[src/rtl/cpu_defs.sv]
// Shared CPU definitions: datapath widths, ALU opcodes and B-operand select encodings.
package cpu_defs;

  localparam int unsigned DATA_WIDTH = 32;
  localparam int unsigned REG_AW     = 5;

  // ALU opcodes; values outside this set are carried through untouched.
  typedef enum logic [3:0] {
    AluAnd  = 4'd0,
    AluOr   = 4'd1,
    AluAdd  = 4'd2,
    AluLui  = 4'd3,
    AluSltu = 4'd4,
    AluSll  = 4'd5,
    AluSub  = 4'd6,
    AluSlt  = 4'd7
  } alu_op_e;

  // Source of ALU operand B.
  typedef enum logic [1:0] {
    BSelRt   = 2'd0,
    BSelSext = 2'd1,
    BSelZext = 2'd2,
    BSelZero = 2'd3
  } b_sel_e;

endpackage

[src/rtl/ex_operand_stage_if.sv]
// Bundle between decode, the EX operand stage, its ALU and the MEM/WB write ports.
// master drives the stage inputs, slave is the stage itself.
interface ex_operand_stage_if #(
  parameter int unsigned DATA_WIDTH = cpu_defs::DATA_WIDTH,
  parameter int unsigned REG_AW     = cpu_defs::REG_AW
);

  // Decode side
  logic                  de_valid;
  logic                  de_ready;
  logic [REG_AW-1:0]     de_rs_addr;
  logic [REG_AW-1:0]     de_rt_addr;
  logic [DATA_WIDTH-1:0] de_rs_val;
  logic [DATA_WIDTH-1:0] de_rt_val;
  logic                  de_use_rs;
  logic                  de_use_rt;
  logic [15:0]           de_imm;
  logic [4:0]            de_sa;
  logic                  de_a_sel;
  logic [1:0]            de_b_sel;
  logic [3:0]            de_alu_op;
  logic [REG_AW-1:0]     de_dest;
  logic                  de_wen;
  logic                  de_is_load;

  // Execute / downstream side
  logic [DATA_WIDTH-1:0] ex_alu_result;
  logic                  ex_allowin;
  logic                  ex_valid;
  logic [DATA_WIDTH-1:0] alu_a;
  logic [DATA_WIDTH-1:0] alu_b;
  logic [3:0]            alu_op;
  logic [REG_AW-1:0]     ex_dest;
  logic                  ex_wen;
  logic                  ex_is_load;

  // Later-stage write ports used for forwarding
  logic                  mem_wen;
  logic [REG_AW-1:0]     mem_dest;
  logic [DATA_WIDTH-1:0] mem_wdata;
  logic                  wb_wen;
  logic [REG_AW-1:0]     wb_dest;
  logic [DATA_WIDTH-1:0] wb_wdata;

  modport master (
    output de_valid, de_rs_addr, de_rt_addr, de_rs_val, de_rt_val, de_use_rs, de_use_rt,
           de_imm, de_sa, de_a_sel, de_b_sel, de_alu_op, de_dest, de_wen, de_is_load,
           ex_alu_result, ex_allowin, mem_wen, mem_dest, mem_wdata, wb_wen, wb_dest, wb_wdata,
    input  de_ready, ex_valid, alu_a, alu_b, alu_op, ex_dest, ex_wen, ex_is_load
  );

  modport slave (
    input  de_valid, de_rs_addr, de_rt_addr, de_rs_val, de_rt_val, de_use_rs, de_use_rt,
           de_imm, de_sa, de_a_sel, de_b_sel, de_alu_op, de_dest, de_wen, de_is_load,
           ex_alu_result, ex_allowin, mem_wen, mem_dest, mem_wdata, wb_wen, wb_dest, wb_wdata,
    output de_ready, ex_valid, alu_a, alu_b, alu_op, ex_dest, ex_wen, ex_is_load
  );

endinterface

[src/rtl/operand_fwd.sv]
// Resolves one source register: register 0 is hardwired, otherwise the youngest matching
// write port (EX, then MEM, then WB) wins over the register-file read.
module operand_fwd #(
  parameter int unsigned DATA_WIDTH = 32,
  parameter int unsigned REG_AW     = 5
) (
  input  logic [REG_AW-1:0]     addr,
  input  logic [DATA_WIDTH-1:0] rf_val,
  input  logic                  ex_en,
  input  logic [REG_AW-1:0]     ex_dest,
  input  logic [DATA_WIDTH-1:0] ex_data,
  input  logic                  mem_en,
  input  logic [REG_AW-1:0]     mem_dest,
  input  logic [DATA_WIDTH-1:0] mem_data,
  input  logic                  wb_en,
  input  logic [REG_AW-1:0]     wb_dest,
  input  logic [DATA_WIDTH-1:0] wb_data,
  output logic [DATA_WIDTH-1:0] val
);

  // Priority select of the freshest producer of this register.
  always_comb begin
    val = rf_val;
    if (addr == '0) begin
      val = '0;
    end else if (ex_en && (ex_dest == addr)) begin
      val = ex_data;
    end else if (mem_en && (mem_dest == addr)) begin
      val = mem_data;
    end else if (wb_en && (wb_dest == addr)) begin
      val = wb_data;
    end
  end

endmodule

[src/rtl/ex_operand_stage.sv]
// ID/EX pipeline register: captures a decoded instruction with fully forwarded operands,
// stalls decode on load-use and handshakes with decode and the memory stage.
module ex_operand_stage #(
  parameter int unsigned DATA_WIDTH = cpu_defs::DATA_WIDTH,
  parameter int unsigned REG_AW     = cpu_defs::REG_AW
) (
  input logic               clk,
  input logic               resetn,
  ex_operand_stage_if.slave bus
);

  import cpu_defs::*;

  logic                  ex_valid_q, ex_valid_d;
  logic [DATA_WIDTH-1:0] alu_a_q, alu_a_d;
  logic [DATA_WIDTH-1:0] alu_b_q, alu_b_d;
  logic [3:0]            alu_op_q;
  logic [REG_AW-1:0]     ex_dest_q;
  logic                  ex_wen_q;
  logic                  ex_is_load_q;

  logic                  de_allowin;
  logic                  load_hazard;
  logic                  de_ready;
  logic                  de_fire;
  logic                  ex_fire;
  logic                  ex_fwd_en;
  logic [DATA_WIDTH-1:0] rs_fwd;
  logic [DATA_WIDTH-1:0] rt_fwd;

  // A load's data is not in ex_alu_result, so it must never forward from EX.
  assign ex_fwd_en = ex_valid_q & ex_wen_q & ~ex_is_load_q;

  // Handshake and load-use detection; deliberately independent of ex_alu_result.
  always_comb begin
    ex_fire     = ex_valid_q & bus.ex_allowin;
    de_allowin  = ~ex_valid_q | bus.ex_allowin;
    load_hazard = ex_valid_q & ex_is_load_q & ex_wen_q & (ex_dest_q != '0) &
                  ((bus.de_use_rs & (bus.de_rs_addr == ex_dest_q)) |
                   (bus.de_use_rt & (bus.de_rt_addr == ex_dest_q)));
    de_ready    = de_allowin & ~load_hazard;
    de_fire     = bus.de_valid & de_ready;
  end

  operand_fwd #(
    .DATA_WIDTH(DATA_WIDTH),
    .REG_AW    (REG_AW)
  ) u_fwd_rs (
    .addr    (bus.de_rs_addr),
    .rf_val  (bus.de_rs_val),
    .ex_en   (ex_fwd_en),
    .ex_dest (ex_dest_q),
    .ex_data (bus.ex_alu_result),
    .mem_en  (bus.mem_wen),
    .mem_dest(bus.mem_dest),
    .mem_data(bus.mem_wdata),
    .wb_en   (bus.wb_wen),
    .wb_dest (bus.wb_dest),
    .wb_data (bus.wb_wdata),
    .val     (rs_fwd)
  );

  operand_fwd #(
    .DATA_WIDTH(DATA_WIDTH),
    .REG_AW    (REG_AW)
  ) u_fwd_rt (
    .addr    (bus.de_rt_addr),
    .rf_val  (bus.de_rt_val),
    .ex_en   (ex_fwd_en),
    .ex_dest (ex_dest_q),
    .ex_data (bus.ex_alu_result),
    .mem_en  (bus.mem_wen),
    .mem_dest(bus.mem_dest),
    .mem_data(bus.mem_wdata),
    .wb_en   (bus.wb_wen),
    .wb_dest (bus.wb_dest),
    .wb_data (bus.wb_wdata),
    .val     (rt_fwd)
  );

  // Operand selection for the instruction being captured.
  always_comb begin
    alu_a_d = bus.de_a_sel ? {{(DATA_WIDTH-5){1'b0}}, bus.de_sa} : rs_fwd;
    alu_b_d = '0;
    case (b_sel_e'(bus.de_b_sel))
      BSelRt:   alu_b_d = rt_fwd;
      BSelSext: alu_b_d = {{(DATA_WIDTH-16){bus.de_imm[15]}}, bus.de_imm};
      BSelZext: alu_b_d = {{(DATA_WIDTH-16){1'b0}}, bus.de_imm};
      BSelZero: alu_b_d = '0;
      default:  alu_b_d = '0;
    endcase
  end

  // Valid bit: fill on capture, drain to a bubble when only the old instruction leaves.
  always_comb begin
    ex_valid_d = ex_valid_q;
    if (de_fire) begin
      ex_valid_d = 1'b1;
    end else if (ex_fire) begin
      ex_valid_d = 1'b0;
    end
  end

  // Stage registers; payload loads only on capture so a stalled instruction is frozen.
  always_ff @(posedge clk or negedge resetn) begin
    if (!resetn) begin
      ex_valid_q   <= 1'b0;
      alu_a_q      <= '0;
      alu_b_q      <= '0;
      alu_op_q     <= '0;
      ex_dest_q    <= '0;
      ex_wen_q     <= 1'b0;
      ex_is_load_q <= 1'b0;
    end else begin
      ex_valid_q <= ex_valid_d;
      if (de_fire) begin
        alu_a_q      <= alu_a_d;
        alu_b_q      <= alu_b_d;
        alu_op_q     <= bus.de_alu_op;
        ex_dest_q    <= bus.de_dest;
        ex_wen_q     <= bus.de_wen;
        ex_is_load_q <= bus.de_is_load;
      end
    end
  end

  assign bus.de_ready   = de_ready;
  assign bus.ex_valid   = ex_valid_q;
  assign bus.alu_a      = alu_a_q;
  assign bus.alu_b      = alu_b_q;
  assign bus.alu_op     = alu_op_q;
  assign bus.ex_dest    = ex_dest_q;
  assign bus.ex_wen     = ex_wen_q;
  assign bus.ex_is_load = ex_is_load_q;

endmodule

[src/flat_wrapper.sv]
// flat-port wrapper written by rule: the top's interface ports become plain ports
module ex_operand_stage_flat import cpu_defs::*;
#(
  parameter int unsigned DATA_WIDTH = cpu_defs::DATA_WIDTH,
  parameter int unsigned REG_AW     = cpu_defs::REG_AW
)
  (clk, resetn, bus_de_valid, bus_de_rs_addr, bus_de_rt_addr, bus_de_rs_val, bus_de_rt_val, bus_de_use_rs, bus_de_use_rt, bus_de_imm, bus_de_sa, bus_de_a_sel, bus_de_b_sel, bus_de_alu_op, bus_de_dest, bus_de_wen, bus_de_is_load, bus_ex_alu_result, bus_ex_allowin, bus_mem_wen, bus_mem_dest, bus_mem_wdata, bus_wb_wen, bus_wb_dest, bus_wb_wdata, bus_de_ready, bus_ex_valid, bus_alu_a, bus_alu_b, bus_alu_op, bus_ex_dest, bus_ex_wen, bus_ex_is_load);
  ex_operand_stage_if #(.DATA_WIDTH(DATA_WIDTH), .REG_AW(REG_AW)) bus_i ();
  input logic clk;
  input logic resetn;
  input wire logic [$bits(bus_i.de_valid)-1:0] bus_de_valid;
  input wire logic [$bits(bus_i.de_rs_addr)-1:0] bus_de_rs_addr;
  input wire logic [$bits(bus_i.de_rt_addr)-1:0] bus_de_rt_addr;
  input wire logic [$bits(bus_i.de_rs_val)-1:0] bus_de_rs_val;
  input wire logic [$bits(bus_i.de_rt_val)-1:0] bus_de_rt_val;
  input wire logic [$bits(bus_i.de_use_rs)-1:0] bus_de_use_rs;
  input wire logic [$bits(bus_i.de_use_rt)-1:0] bus_de_use_rt;
  input wire logic [$bits(bus_i.de_imm)-1:0] bus_de_imm;
  input wire logic [$bits(bus_i.de_sa)-1:0] bus_de_sa;
  input wire logic [$bits(bus_i.de_a_sel)-1:0] bus_de_a_sel;
  input wire logic [$bits(bus_i.de_b_sel)-1:0] bus_de_b_sel;
  input wire logic [$bits(bus_i.de_alu_op)-1:0] bus_de_alu_op;
  input wire logic [$bits(bus_i.de_dest)-1:0] bus_de_dest;
  input wire logic [$bits(bus_i.de_wen)-1:0] bus_de_wen;
  input wire logic [$bits(bus_i.de_is_load)-1:0] bus_de_is_load;
  input wire logic [$bits(bus_i.ex_alu_result)-1:0] bus_ex_alu_result;
  input wire logic [$bits(bus_i.ex_allowin)-1:0] bus_ex_allowin;
  input wire logic [$bits(bus_i.mem_wen)-1:0] bus_mem_wen;
  input wire logic [$bits(bus_i.mem_dest)-1:0] bus_mem_dest;
  input wire logic [$bits(bus_i.mem_wdata)-1:0] bus_mem_wdata;
  input wire logic [$bits(bus_i.wb_wen)-1:0] bus_wb_wen;
  input wire logic [$bits(bus_i.wb_dest)-1:0] bus_wb_dest;
  input wire logic [$bits(bus_i.wb_wdata)-1:0] bus_wb_wdata;
  output wire logic [$bits(bus_i.de_ready)-1:0] bus_de_ready;
  output wire logic [$bits(bus_i.ex_valid)-1:0] bus_ex_valid;
  output wire logic [$bits(bus_i.alu_a)-1:0] bus_alu_a;
  output wire logic [$bits(bus_i.alu_b)-1:0] bus_alu_b;
  output wire logic [$bits(bus_i.alu_op)-1:0] bus_alu_op;
  output wire logic [$bits(bus_i.ex_dest)-1:0] bus_ex_dest;
  output wire logic [$bits(bus_i.ex_wen)-1:0] bus_ex_wen;
  output wire logic [$bits(bus_i.ex_is_load)-1:0] bus_ex_is_load;
  assign bus_i.de_valid = bus_de_valid;
  assign bus_i.de_rs_addr = bus_de_rs_addr;
  assign bus_i.de_rt_addr = bus_de_rt_addr;
  assign bus_i.de_rs_val = bus_de_rs_val;
  assign bus_i.de_rt_val = bus_de_rt_val;
  assign bus_i.de_use_rs = bus_de_use_rs;
  assign bus_i.de_use_rt = bus_de_use_rt;
  assign bus_i.de_imm = bus_de_imm;
  assign bus_i.de_sa = bus_de_sa;
  assign bus_i.de_a_sel = bus_de_a_sel;
  assign bus_i.de_b_sel = bus_de_b_sel;
  assign bus_i.de_alu_op = bus_de_alu_op;
  assign bus_i.de_dest = bus_de_dest;
  assign bus_i.de_wen = bus_de_wen;
  assign bus_i.de_is_load = bus_de_is_load;
  assign bus_i.ex_alu_result = bus_ex_alu_result;
  assign bus_i.ex_allowin = bus_ex_allowin;
  assign bus_i.mem_wen = bus_mem_wen;
  assign bus_i.mem_dest = bus_mem_dest;
  assign bus_i.mem_wdata = bus_mem_wdata;
  assign bus_i.wb_wen = bus_wb_wen;
  assign bus_i.wb_dest = bus_wb_dest;
  assign bus_i.wb_wdata = bus_wb_wdata;
  assign bus_de_ready = bus_i.de_ready;
  assign bus_ex_valid = bus_i.ex_valid;
  assign bus_alu_a = bus_i.alu_a;
  assign bus_alu_b = bus_i.alu_b;
  assign bus_alu_op = bus_i.alu_op;
  assign bus_ex_dest = bus_i.ex_dest;
  assign bus_ex_wen = bus_i.ex_wen;
  assign bus_ex_is_load = bus_i.ex_is_load;
  ex_operand_stage #(.DATA_WIDTH(DATA_WIDTH), .REG_AW(REG_AW)) u_core (.clk(clk), .resetn(resetn), .bus(bus_i));
endmodule
[config.mk]
export PLATFORM = asap7
export DESIGN_NAME = ex_operand_stage_flat
export DESIGN_NICKNAME = d
export VERILOG_FILES = /design/src/rtl/cpu_defs.sv /design/src/rtl/ex_operand_stage_if.sv /design/src/rtl/operand_fwd.sv /design/src/rtl/ex_operand_stage.sv /design/src/flat_wrapper.sv
export SDC_FILE = /design/constraint.sdc
export NUM_CORES = 1
export LEC_CHECK = 0
export BUFFER_PORTS_ARGS = -buffer_cell BUFx2_ASAP7_75t_R
export CAP_MARGIN = 0
export CORE_MARGIN = 0.75
export CORE_UTILIZATION = 35
export CORNER = BC
export CTS_CLUSTER_SIZE = 25
export DETAILED_ROUTE_END_ITERATION = 8
export GPL_TIMING_DRIVEN = 0
export MAX_ROUTING_LAYER = M5
export PLACE_DENSITY = 0.67
export SETUP_SLACK_MARGIN = 10.0
export SLEW_MARGIN = 20
export SYNTH_ARGS = -nofsm -noshare
export SYNTH_HDL_FRONTEND = slang
export SYNTH_HIERARCHICAL = 1
export SYNTH_MINIMUM_KEEP_SIZE = 0
export SYNTH_SLANG_ARGS = --single-unit
[constraint.sdc]
# times in ps, capacitances in fF
create_clock -name clk -period 250 [get_ports clk]
set_input_delay 37.5 -clock clk [delete_from_list [all_inputs] [get_ports clk]]
set_output_delay 37.5 -clock clk [all_outputs]
set_load 2 [all_outputs]
==> results of run 1 <==
-- critical path, cell delays in order, from the launching register on --
cell and delay, ps:
DFFASRHQNx1 52, INVx1 13, AND3x2 25, OA211x2 27, AND3x4 29, BUFx6f 17
AO21x1 12, OA21x2 16, OR2x2 15, OAI21x1 9, OA211x2 29, AOI21x1 9
-- what timing repair did --
action                                 CTS  global route
hold buffers                             2             1
gates resized for setup                 26            21
setup buffers                           20             6
setup endpoints to repair               60            74
endpoints found under the hold margin   15             2
pin swaps                               27            13
cloned                                   4             4
-- cell type report --
cell class                      instances  area, um^2  share of cell area, %
Tie cell                               76        3.32                   2.17
Clock inverter                          5       0.700                  0.457
Timing Repair Buffer                  338        26.1                   17.0
Clock buffer                           11        1.33                  0.866
Multi-Input combinational cell        602        69.7                   45.5
Tap cell                              134        3.91                   2.55
Buffer                                 94        9.56                   6.24
Inverter                              221        9.78                   6.38
Sequential cell                        76        28.8                   18.8
-- layer usage --
layer,track usage [%],share of wire (%),wire (um),up-vias
M7,-,0,0,-
M6,-,0,0,0
M1,-,-,-,4189
M5,4.46,5.5,222,0
M4,3.05,11,442,206
M3,24.4,46,1880,870
M2,28.7,37,1510,5939
-- stage by stage --
stage	hold WS [ps]	power, mW
after detailed placement	38.6	1.31
after global routing	3.03	1.73
final	6.57	1.68
after CTS	1.27	1.66
after global placement	38.4	1.30
after floorplan	20.6	1.04
-- synth_stat cells, types with 3 or more instances --
master / number / area, um^2
AND2x2: 35 / 3.06
BUFx3: 17 / 1.49
OAI21x1: 7 / 0.816
XNOR2x1: 4 / 0.700
BUFx4f: 4 / 0.467
AND4x1: 68 / 6.94
BUFx2: 62 / 4.52
OA21x2: 135 / 13.8
XOR2x2: 9 / 1.44
AO21x1: 101 / 8.84
BUFx6f: 10 / 1.46
OA211x2: 65 / 7.58
DFFASRHQNx1: 76 / 28.8
AND3x1: 3 / 0.262
AOI21x1: 22 / 2.57
AOI22x1: 35 / 5.10
XNOR2x2: 16 / 2.57
NAND2x1: 18 / 1.57
OR2x2: 7 / 0.612
AOI211x1: 64 / 11.2
INVx1: 221 / 9.67
-- final timing paths --
check / endpoint / cells past startpoint
max: u_core/bus.alu_a[3]$_DFFE_PN0P_ / 11
min: u_core/bus.ex_valid$_DFFE_PN0P_ / 3
max reg2reg: u_core/bus.alu_a[3]$_DFFE_PN0P_ / 11
min reg2reg: u_core/bus.alu_b[17]$_DFFE_PN0P_ / 1
max in group asynchronous: u_core/bus.alu_a[29]$_DFFE_PN0P_ / 5
min in group asynchronous: u_core/bus.alu_b[11]$_DFFE_PN0P_ / 3
-- kinds of logic after synthesis --
kind of cell | count (synthesis) | synth area share, %
buffers and inverters | 315 | 15.4
other | 1 | 0.0378
flip-flops | 76 | 24.9
AND/OR/NAND/NOR | 141 | 12.1
AO/OA/AOI/OAI | 432 | 43.5
XOR/XNOR | 29 | 4.07
-- state kept, by name (all words and copies together) (netlist names) --
| register | cells |
|---|---|
| u_core/bus.alu_a | 32 |
| u_core/bus.ex_dest | 5 |
| u_core/bus.ex_wen | 1 |
| u_core/bus.ex_valid | 1 |
| u_core/bus.alu_op | 4 |
| u_core/bus.ex_is_load | 1 |
| u_core/bus.alu_b | 32 |
-- report_power, final --
group | leakage (nW) | internal [mW] | switching, mW
Clock | 1.45 | 0.147 | 0.196
Combinational | 82.5 | 0.407 | 0.420
Sequential | 8.78 | 0.460 | 0.0458
Total | 92.7 | 1.01 | 0.662
==> metrics.md, run 1 <==
| Metric | Value |
|---|---|
| Run status | `complete, but fails checks` |
| Final Skew | `3.24 ps` |
| Setup crit start | `u_core/bus.ex_valid$_DFFE_PN0P_` |
| Placed cells | `1,504` |
| H-tree level count | `3` |
| Cell area after synthesis | `116 um^2` |
| Detailed Route WL | `4.06 mm` |
| CTS tree | `built` |
| Worst Max-Slew Pin Slew | `62.4 ps` |
| IO Port Bufs | `299` |
| Synth warnings | `35` |
| Post-place instance area | `147 um^2` |
| RSZ-0062 raised after global routing | `yes` |
| CTS buffer count | `9` |
| Vias after detailed routing | `11.2k` |
| Share of layout cells above drive strength 1 | `51.2%` |
| Setup slack after layout | `-19.8 ps` |
| Routed Antenna Nets | `0` |
| Post-route cell area | `153 um^2` |
| Final Cycle Share | `108%` |
| Worst Hold Class | `in2reg` |
| First-pass GRT wire length | `5.85 mm` |
| Die area | `388 um^2` |
| Drt wl/cell | `2.61 um` |
| HPWL Detailed | `3.29 mm` |
| #FFs+latches synth | `76` |
| Finished Layout Cells | `1,557` |
| Largest net degree at the start of global routing | `33` |
| Worst vdd ir | `3.17 mV` |
| Post-route minimum period | `270 ps` |
| DR DRC count | `0` |
| Worst skew pair latency | `50 ps` |
| Total Neg Setup Slack | `-562 ps` |
| Fmax | `3710 MHz` |
| Pins Over Slew Limit | `0` |
| DIE WIDTH | `19.7 um` |
| Cells after Synth | `994` |
| Drt pass-1 iters | `4` |
| Async set-or-reset flop fraction in the synthesized netlist | `100%` |
| Most common cell after layout, fill and taps aside | `BUFx2` |
| Place WS | `-25.1 ps` |
| Seq/Total Area, Yosys | `24.9%` |
| Max_cap viols | `0` |
| Worst Path Required | `287 ps` |
| Clock transition at path regs | `22 ps` |
| Fill cell count | `1,866` |
| Gp weighted congestion | `0.665` |
| Hold wc startpoint | `bus_ex_allowin` |
| Antenna cell count | `0` |
| Core Region | `328 um^2` |
| Setup Viol. Count Final | `57` |
| CTS Sinks | `76` |
| CTS root buf | `BUFx4` |
| P_leak | `92.7 nW` |
| CTS max path bufs | `2` |
| Vias in the first global route | `10.5k` |
| Post-Synthesis Mean Instance Area | `0.116 um^2` |
| Vias/cell | `7.20` |
| Worst EP arrival | `307 ps` |
| Post-synthesis cell type count | `32` |
| Reg2Reg Setup Slack | `-20 ps` |
| I/O pin cnt | `300` |
| Crit start category | `flip-flop` |
| Critical path class | `reg2reg` |
| Fin. Hold Viols | `0` |
| CP Max Fanout | `7` |
| Failing checks | `negative setup slack` |
| Synth Flop Type | `DFFASRHQNx1` |
| Gr usage total | `16.1%` |
| Fin util | `46.7%` |
| Site Rows | `67` |
| Crit. End Element | `flip-flop` |
| Final Net Count | `1,641` |
| Power Dens Cells | `10,900 nW/um^2` |
| Worst r2r src | `u_core/bus.ex_valid$_DFFE_PN0P_` |
| Commonest non-fill, non-tap cells in the layout | `BUFx2 (348), INVx1 (216), OA21x2 (135)` |
| Worst rel slew slack | `80.5%` |
| Area grow syn2layout | `32.4%` |
| Chip Height | `19.7 um` |
| Grt ovf | `0` |
| Starting density of the core | `35.3%` |
| 1st-iter DRT viols | `206` |
Power figures use the tool's default switching activity.
==> run 2, diff against run 1 <==
SKIP_CTS_REPAIR_TIMING = 1   (was default)
==> metrics.md, run 2 (synthesized netlist as in run 1, its figures left out) <==
| Metric | Value |
|---|---|
| Worst Max-Slew Pin Slew | `55.9 ps` |
| Drt pass-1 iters | `4` |
| Crit-path slowest cell | `DFFASRHQNx1` |
| H-tree level count | `3` |
| Final Net Count | `1,650` |
| Routed Antenna Nets | `0` |
| Clock transition at path regs | `23 ps` |
| Most common cell after layout, fill and taps aside | `BUFx2` |
| Pint | `1.02 mW` |
| Total Neg Setup Slack | `-1200 ps` |
| Vias in the first global route | `10.4k` |
| Clk network pwr share | `20.4%` |
| First-pass GRT wire length | `5.80 mm` |
| WL M3 | `1.91 mm` |
| Critical path class | `reg2out` |
| Worst skew pair latency | `50 ps` |
| Fin util | `47.1%` |
| Crit-path cells | `XOR2x2 -> OA211x2 -> AOI22x1 -> BUFx6f -> OA21x2 -> BUFx3` |
| Drt wl/cell | `2.63 um` |
| Setup Viol. Count Final | `63` |
| Antenna cell count | `0` |
| CP Max Fanout | `5` |
| Commonest non-fill, non-tap cells in the layout | `BUFx2 (350), INVx1 (217), OA21x2 (135)` |
| Worst rel slew slack | `82.5%` |
| Power Dens Cells | `10,900 nW/um^2` |
| Area grow syn2layout | `33.7%` |
| Worst Path Required | `213 ps` |
| Comb power frac | `49.4%` |
| Max stage delay on crit path | `55 ps` |
| Gp weighted congestion | `0.665` |
| Place WS | `-25.1 ps` |
| DR DRC count | `0` |
| Fin. Hold Viols | `0` |
| P_leak | `95.1 nW` |
| Fill cell count | `1,860` |
| Hold WS | `6.10 ps` |
| Die area | `388 um^2` |
| HPWL Detailed | `3.29 mm` |
| IO Port Bufs | `299` |
| Worst EP arrival | `246 ps` |
| Placed cells | `1,504` |
| Post-route minimum period | `283 ps` |
| Length of routed wiring on M2 | `1.56 mm` |
| Gr usage total | `16.0%` |
| Pins Over Slew Limit | `0` |
| Detailed Route WL | `4.12 mm` |
| Flop pwr share | `30.3%` |
| Worst vdd ir | `3.19 mV` |
| DR top layer | `M5` |
| RSZ-0062 raised after global routing | `yes` |
| Core Region | `328 um^2` |
| Failing checks | `negative setup slack` |
| Crit start category | `flip-flop` |
| Share of layout cells above drive strength 1 | `51.5%` |
| Post-route cell area | `155 um^2` |
| Final Cycle Share | `113%` |
| CTS buffer count | `9` |
| Fmax | `3530 MHz` |
| Post-place instance area | `147 um^2` |
| Run status | `complete, but fails checks` |
| Starting density of the core | `35.3%` |
| CTS max path bufs | `2` |
| Crit. End Element | `primary output` |
| CTS tree | `built` |
| CTS root buf | `BUFx4` |
| 1st-iter DRT viols | `232` |
| Total Power | `1.68 mW` |
| Vias/cell | `7.18` |
| Site Rows | `67` |
| Worst Hold Class | `in2reg` |
| Sw Share | `39.6%` |
| Max_cap viols | `0` |
| M4 wire length | `433 um` |
| I/O pin cnt | `300` |
| CTS Sinks | `76` |
| Vias after detailed routing | `11.2k` |
| Chip Height | `19.7 um` |
| Finished Layout Cells | `1,566` |
| Sw power | `667 uW` |
| Setup slack after layout | `-33.2 ps` |
| Grt ovf | `0` |
| DIE WIDTH | `19.7 um` |
| Final Skew | `3.32 ps` |
| Largest net degree at the start of global routing | `33` |
run 2: cell types whose count changed in the layout (fill, tap and decap cells not counted), moves of 2 or more:
cell    before  now
AND4x2       0    2
BUFx2      348  350
AND4x1      68   66
BUFx4       11    9
BUFx6f      29   39
BUFx3       44   41
run 2: worst max-delay path, delay by kind of cell, from the launching register on:
kind                   cells  cell delay (ps)
AO/OA/AOI/OAI              3               76
flip-flops                 1               55
buffers and inverters      2               33
XOR/XNOR                   1               26
run 2: power groups by stage:
| stage | clock network [mW] | logic, mW | registers [mW] |
|---|---|---|---|
| final | 0.343 | 0.831 | 0.510 |
| after global routing | 0.359 | 0.865 | 0.513 |
| after CTS | 0.344 | 0.787 | 0.510 |
| after detailed placement | 0 | 0.786 | 0.521 |
| after global placement | 0 | 0.777 | 0.521 |
| after floorplan | 0 | 0.524 | 0.514 |
run 2: area by class of cell:
type	instances	area (um^2)	share of cell area, %
flip-flops and latches	76	28.8	18.6
plain buffers	94	9.84	6.36
inverters	221	9.75	6.30
clock inverters	5	0.700	0.452
tie cells	76	3.32	2.15
multi-input cells	603	69.8	45.1
well taps	134	3.91	2.52
repair buffers	346	27.3	17.6
clock buffers	11	1.33	0.857
run 2: path summary, 6_finish.rpt:
path	from	depth (start not counted)	end	slack, ps
worst max-delay path	u_core/bus.ex_dest[3]$_DFFE_PN0P_	6	bus_de_ready	-33
worst min-delay path	bus_ex_allowin	3	u_core/bus.ex_valid$_DFFE_PN0P_	6
worst max register to register	u_core/bus.ex_dest[1]$_DFFE_PN0P_	12	u_core/bus.alu_a[3]$_DFFE_PN0P_	-32
worst min register to register	u_core/bus.alu_b[17]$_DFFE_PN0P_	1	u_core/bus.alu_b[17]$_DFFE_PN0P_	38
max in group asynchronous	resetn	5	u_core/bus.alu_b[22]$_DFFE_PN0P_	160
min in group asynchronous	resetn	3	u_core/bus.alu_b[4]$_DFFE_PN0P_	13
run 2: per-layer routing:
metal | GRT usage [%] | up-vias
M7 | - | -
M6 | - | 0
M5 | 4.40 | 0
M4 | 3.19 | 202
M3 | 24.1 | 825
M2 | 28.3 | 6002
M1 | - | 4211
==> run 3, diff against run 2 <==
GPL_ROUTABILITY_DRIVEN = 0   (was default)
SETUP_SLACK_MARGIN = 5.0   (was 10.0)
SKIP_CTS_REPAIR_TIMING = default   (was 1)
==> metrics.md, run 3 (synthesized netlist as in run 1, its figures left out) <==
| Metric | Value |
|---|---|
| Hold wc startpoint | `bus_ex_allowin` |
| Fmax | `3650 MHz` |
| CTS buffer count | `9` |
| Post-route minimum period | `274 ps` |
| Final Skew | `3.42 ps` |
| Clock transition at path regs | `20 ps` |
| Most common cell after layout, fill and taps aside | `BUFx2` |
| 1st-iter DRT viols | `207` |
| Max_cap viols | `0` |
| Total Power | `1.64 mW` |
| Vias in the first global route | `10.4k` |
| CP Max Fanout | `7` |
| Fin. Hold Viols | `0` |
| Site Rows | `67` |
| Area grow syn2layout | `32.2%` |
| HPWL Detailed | `3.29 mm` |
| IO Port Bufs | `299` |
| Place WS | `-25.0 ps` |
| P_leak | `92.4 nW` |
| First-pass GRT wire length | `5.79 mm` |
| Setup slack after layout | `-24.3 ps` |
| Reg2Reg Setup Slack | `-24 ps` |
| Hold depth | `3` |
| Crit Reg-Reg Endpoint | `u_core/bus.alu_a[2]$_DFFE_PN0P_` |
| Critical path class | `reg2reg` |
| Worst Hold Class | `in2reg` |
| Run status | `complete, but fails checks` |
| Starting density of the core | `35.3%` |
| Drt pass-1 iters | `4` |
| Worst EP arrival | `310 ps` |
| Pins Over Slew Limit | `0` |
| Final Cycle Share | `110%` |
| I/O pin cnt | `300` |
| Worst Max-Slew Pin Slew | `101 ps` |
| M4 wire length | `390 um` |
| Largest net degree at the start of global routing | `29` |
| Crit. End Element | `flip-flop` |
| FF-to-FF path depth | `12` |
| CTS tree | `built` |
| WL M3 | `1.82 mm` |
| DR top layer | `M5` |
| CTS root buf | `BUFx4` |
| Hold EP | `u_core/bus.ex_valid$_DFFE_PN0P_` |
| Failing checks | `negative setup slack` |
| Crit start category | `flip-flop` |
| H-tree level count | `3` |
| Final Net Count | `1,641` |
| CTS max path bufs | `2` |
| Antenna cell count | `0` |
| Worst vdd ir | `3.10 mV` |
| Die area | `388 um^2` |
| Vias after detailed routing | `11.1k` |
| Share of layout cells above drive strength 1 | `51.1%` |
| DIE WIDTH | `19.7 um` |
| DR DRC count | `0` |
| Routed Antenna Nets | `0` |
| Worst r2r src | `u_core/bus.ex_dest[4]$_DFFE_PN0P_` |
| Setup Viol. Count Final | `50` |
| Power Dens Cells | `10,700 nW/um^2` |
| Core Region | `328 um^2` |
| Chip Height | `19.7 um` |
| Vias/cell | `7.12` |
| Drt wl/cell | `2.59 um` |
| Worst rel slew slack | `68.4%` |
| Grt ovf | `0` |
| Detailed Route WL | `4.03 mm` |
| Worst skew pair latency | `49 ps` |
| CTS Sinks | `76` |
| Length of routed wiring on M2 | `1.56 mm` |
| Worst Path Required | `286 ps` |
| Commonest non-fill, non-tap cells in the layout | `BUFx2 (346), INVx1 (216), OA21x2 (135)` |
| Gr usage total | `16.0%` |
| RSZ-0062 raised after global routing | `yes` |
## run 3: changes by cell type in the layout (fill, tap and decap cells not counted), sizes merged
| cell | previous run | this run |
|---|---|---|
| CKINVDC | 1 | 0 |
| BUF | 451 | 442 |
| INV | 225 | 226 |
| AOI22 | 36 | 35 |
## run 3: cell type report
| type | count | area (um^2) |
|---|---|---|
| Sequential cell | 76 | 28.8 |
| Fill cell | 1899 | 175 |
| Clock buffer | 10 | 1.09 |
| Tie cell | 76 | 3.32 |
| Multi-Input combinational cell | 602 | 69.7 |
| Buffer | 92 | 9.24 |
| Timing Repair Buffer | 340 | 26.8 |
| Inverter | 221 | 9.80 |
| Clock inverter | 5 | 0.437 |
| Tap cell | 134 | 3.91 |
## run 3: critical path: stages (launching register included)
cell and delay (ps):
DFFASRHQNx1 52, BUFx3 20, INVx4 7, XNOR2x2 21
OA21x2 21, AND3x4 30, BUFx6f 17, AO21x1 12
OA21x2 16, OR2x2 15, OAI21x1 8, OA211x2 28
AOI21x1 10
## run 3: worst max path at each step
stage                                       to                         startpoint  slack [ps]
2_1_floorplan  u_core/bus.alu_a[1]$_DFFE_PN0P_  u_core/bus.ex_dest[1]$_DFFE_PN0P_           3
3_3_place_gp   u_core/bus.alu_a[4]$_DFFE_PN0P_                  bus_de_rs_addr[3]         -22
3_5_place_dp   u_core/bus.alu_a[4]$_DFFE_PN0P_                  bus_de_rs_addr[3]         -25
4_1_cts                           bus_de_ready  u_core/bus.ex_dest[4]$_DFFE_PN0P_         -20
5_1_grt                           bus_de_ready  u_core/bus.ex_dest[4]$_DFFE_PN0P_         -27
6_report       u_core/bus.alu_a[2]$_DFFE_PN0P_  u_core/bus.ex_dest[4]$_DFFE_PN0P_         -24
## run 3: power by group
group          internal [mW]  leakage (nW)  switching (mW)
Clock                  0.117          1.16           0.184
Combinational          0.413          82.5           0.420
Sequential             0.460          8.78          0.0453
Total                  0.990          92.4           0.650
## run 3: per-layer routing
| metal | vias up | track usage, % |
|---|---|---|
| M1 | 4189 | - |
| M4 | 209 | 3.25 |
| M2 | 5868 | 28.7 |
| M6 | 0 | - |
| M3 | 811 | 23.3 |
| M5 | 0 | 4.89 |
| M7 | - | - |
## run 3: repair_timing
item | CTS | global route
resized for setup | 41 | 19
gates cloned | 5 | 4
endpoints found under the hold margin | 7 | 0
pin swaps | 48 | 21
setup endpoints to repair | 53 | 74
setup buffers | 26 | 2
hold buffers | 2 | 0
## run 3: per-stage QoR
step           util (%)  TNS [ps]  hold slack (ps)  cell area [um^2]  std cells
2_1_floorplan         -         0             20.6               120       1069
3_3_place_gp       44.4      -684             38.4               146       1502
3_5_place_dp       44.6      -739             38.4               146       1504
4_1_cts            46.3      -450             5.24               152       1551
5_1_grt            46.6      -772             4.79               153       1556
6_report           46.6      -577             6.92               153       1556
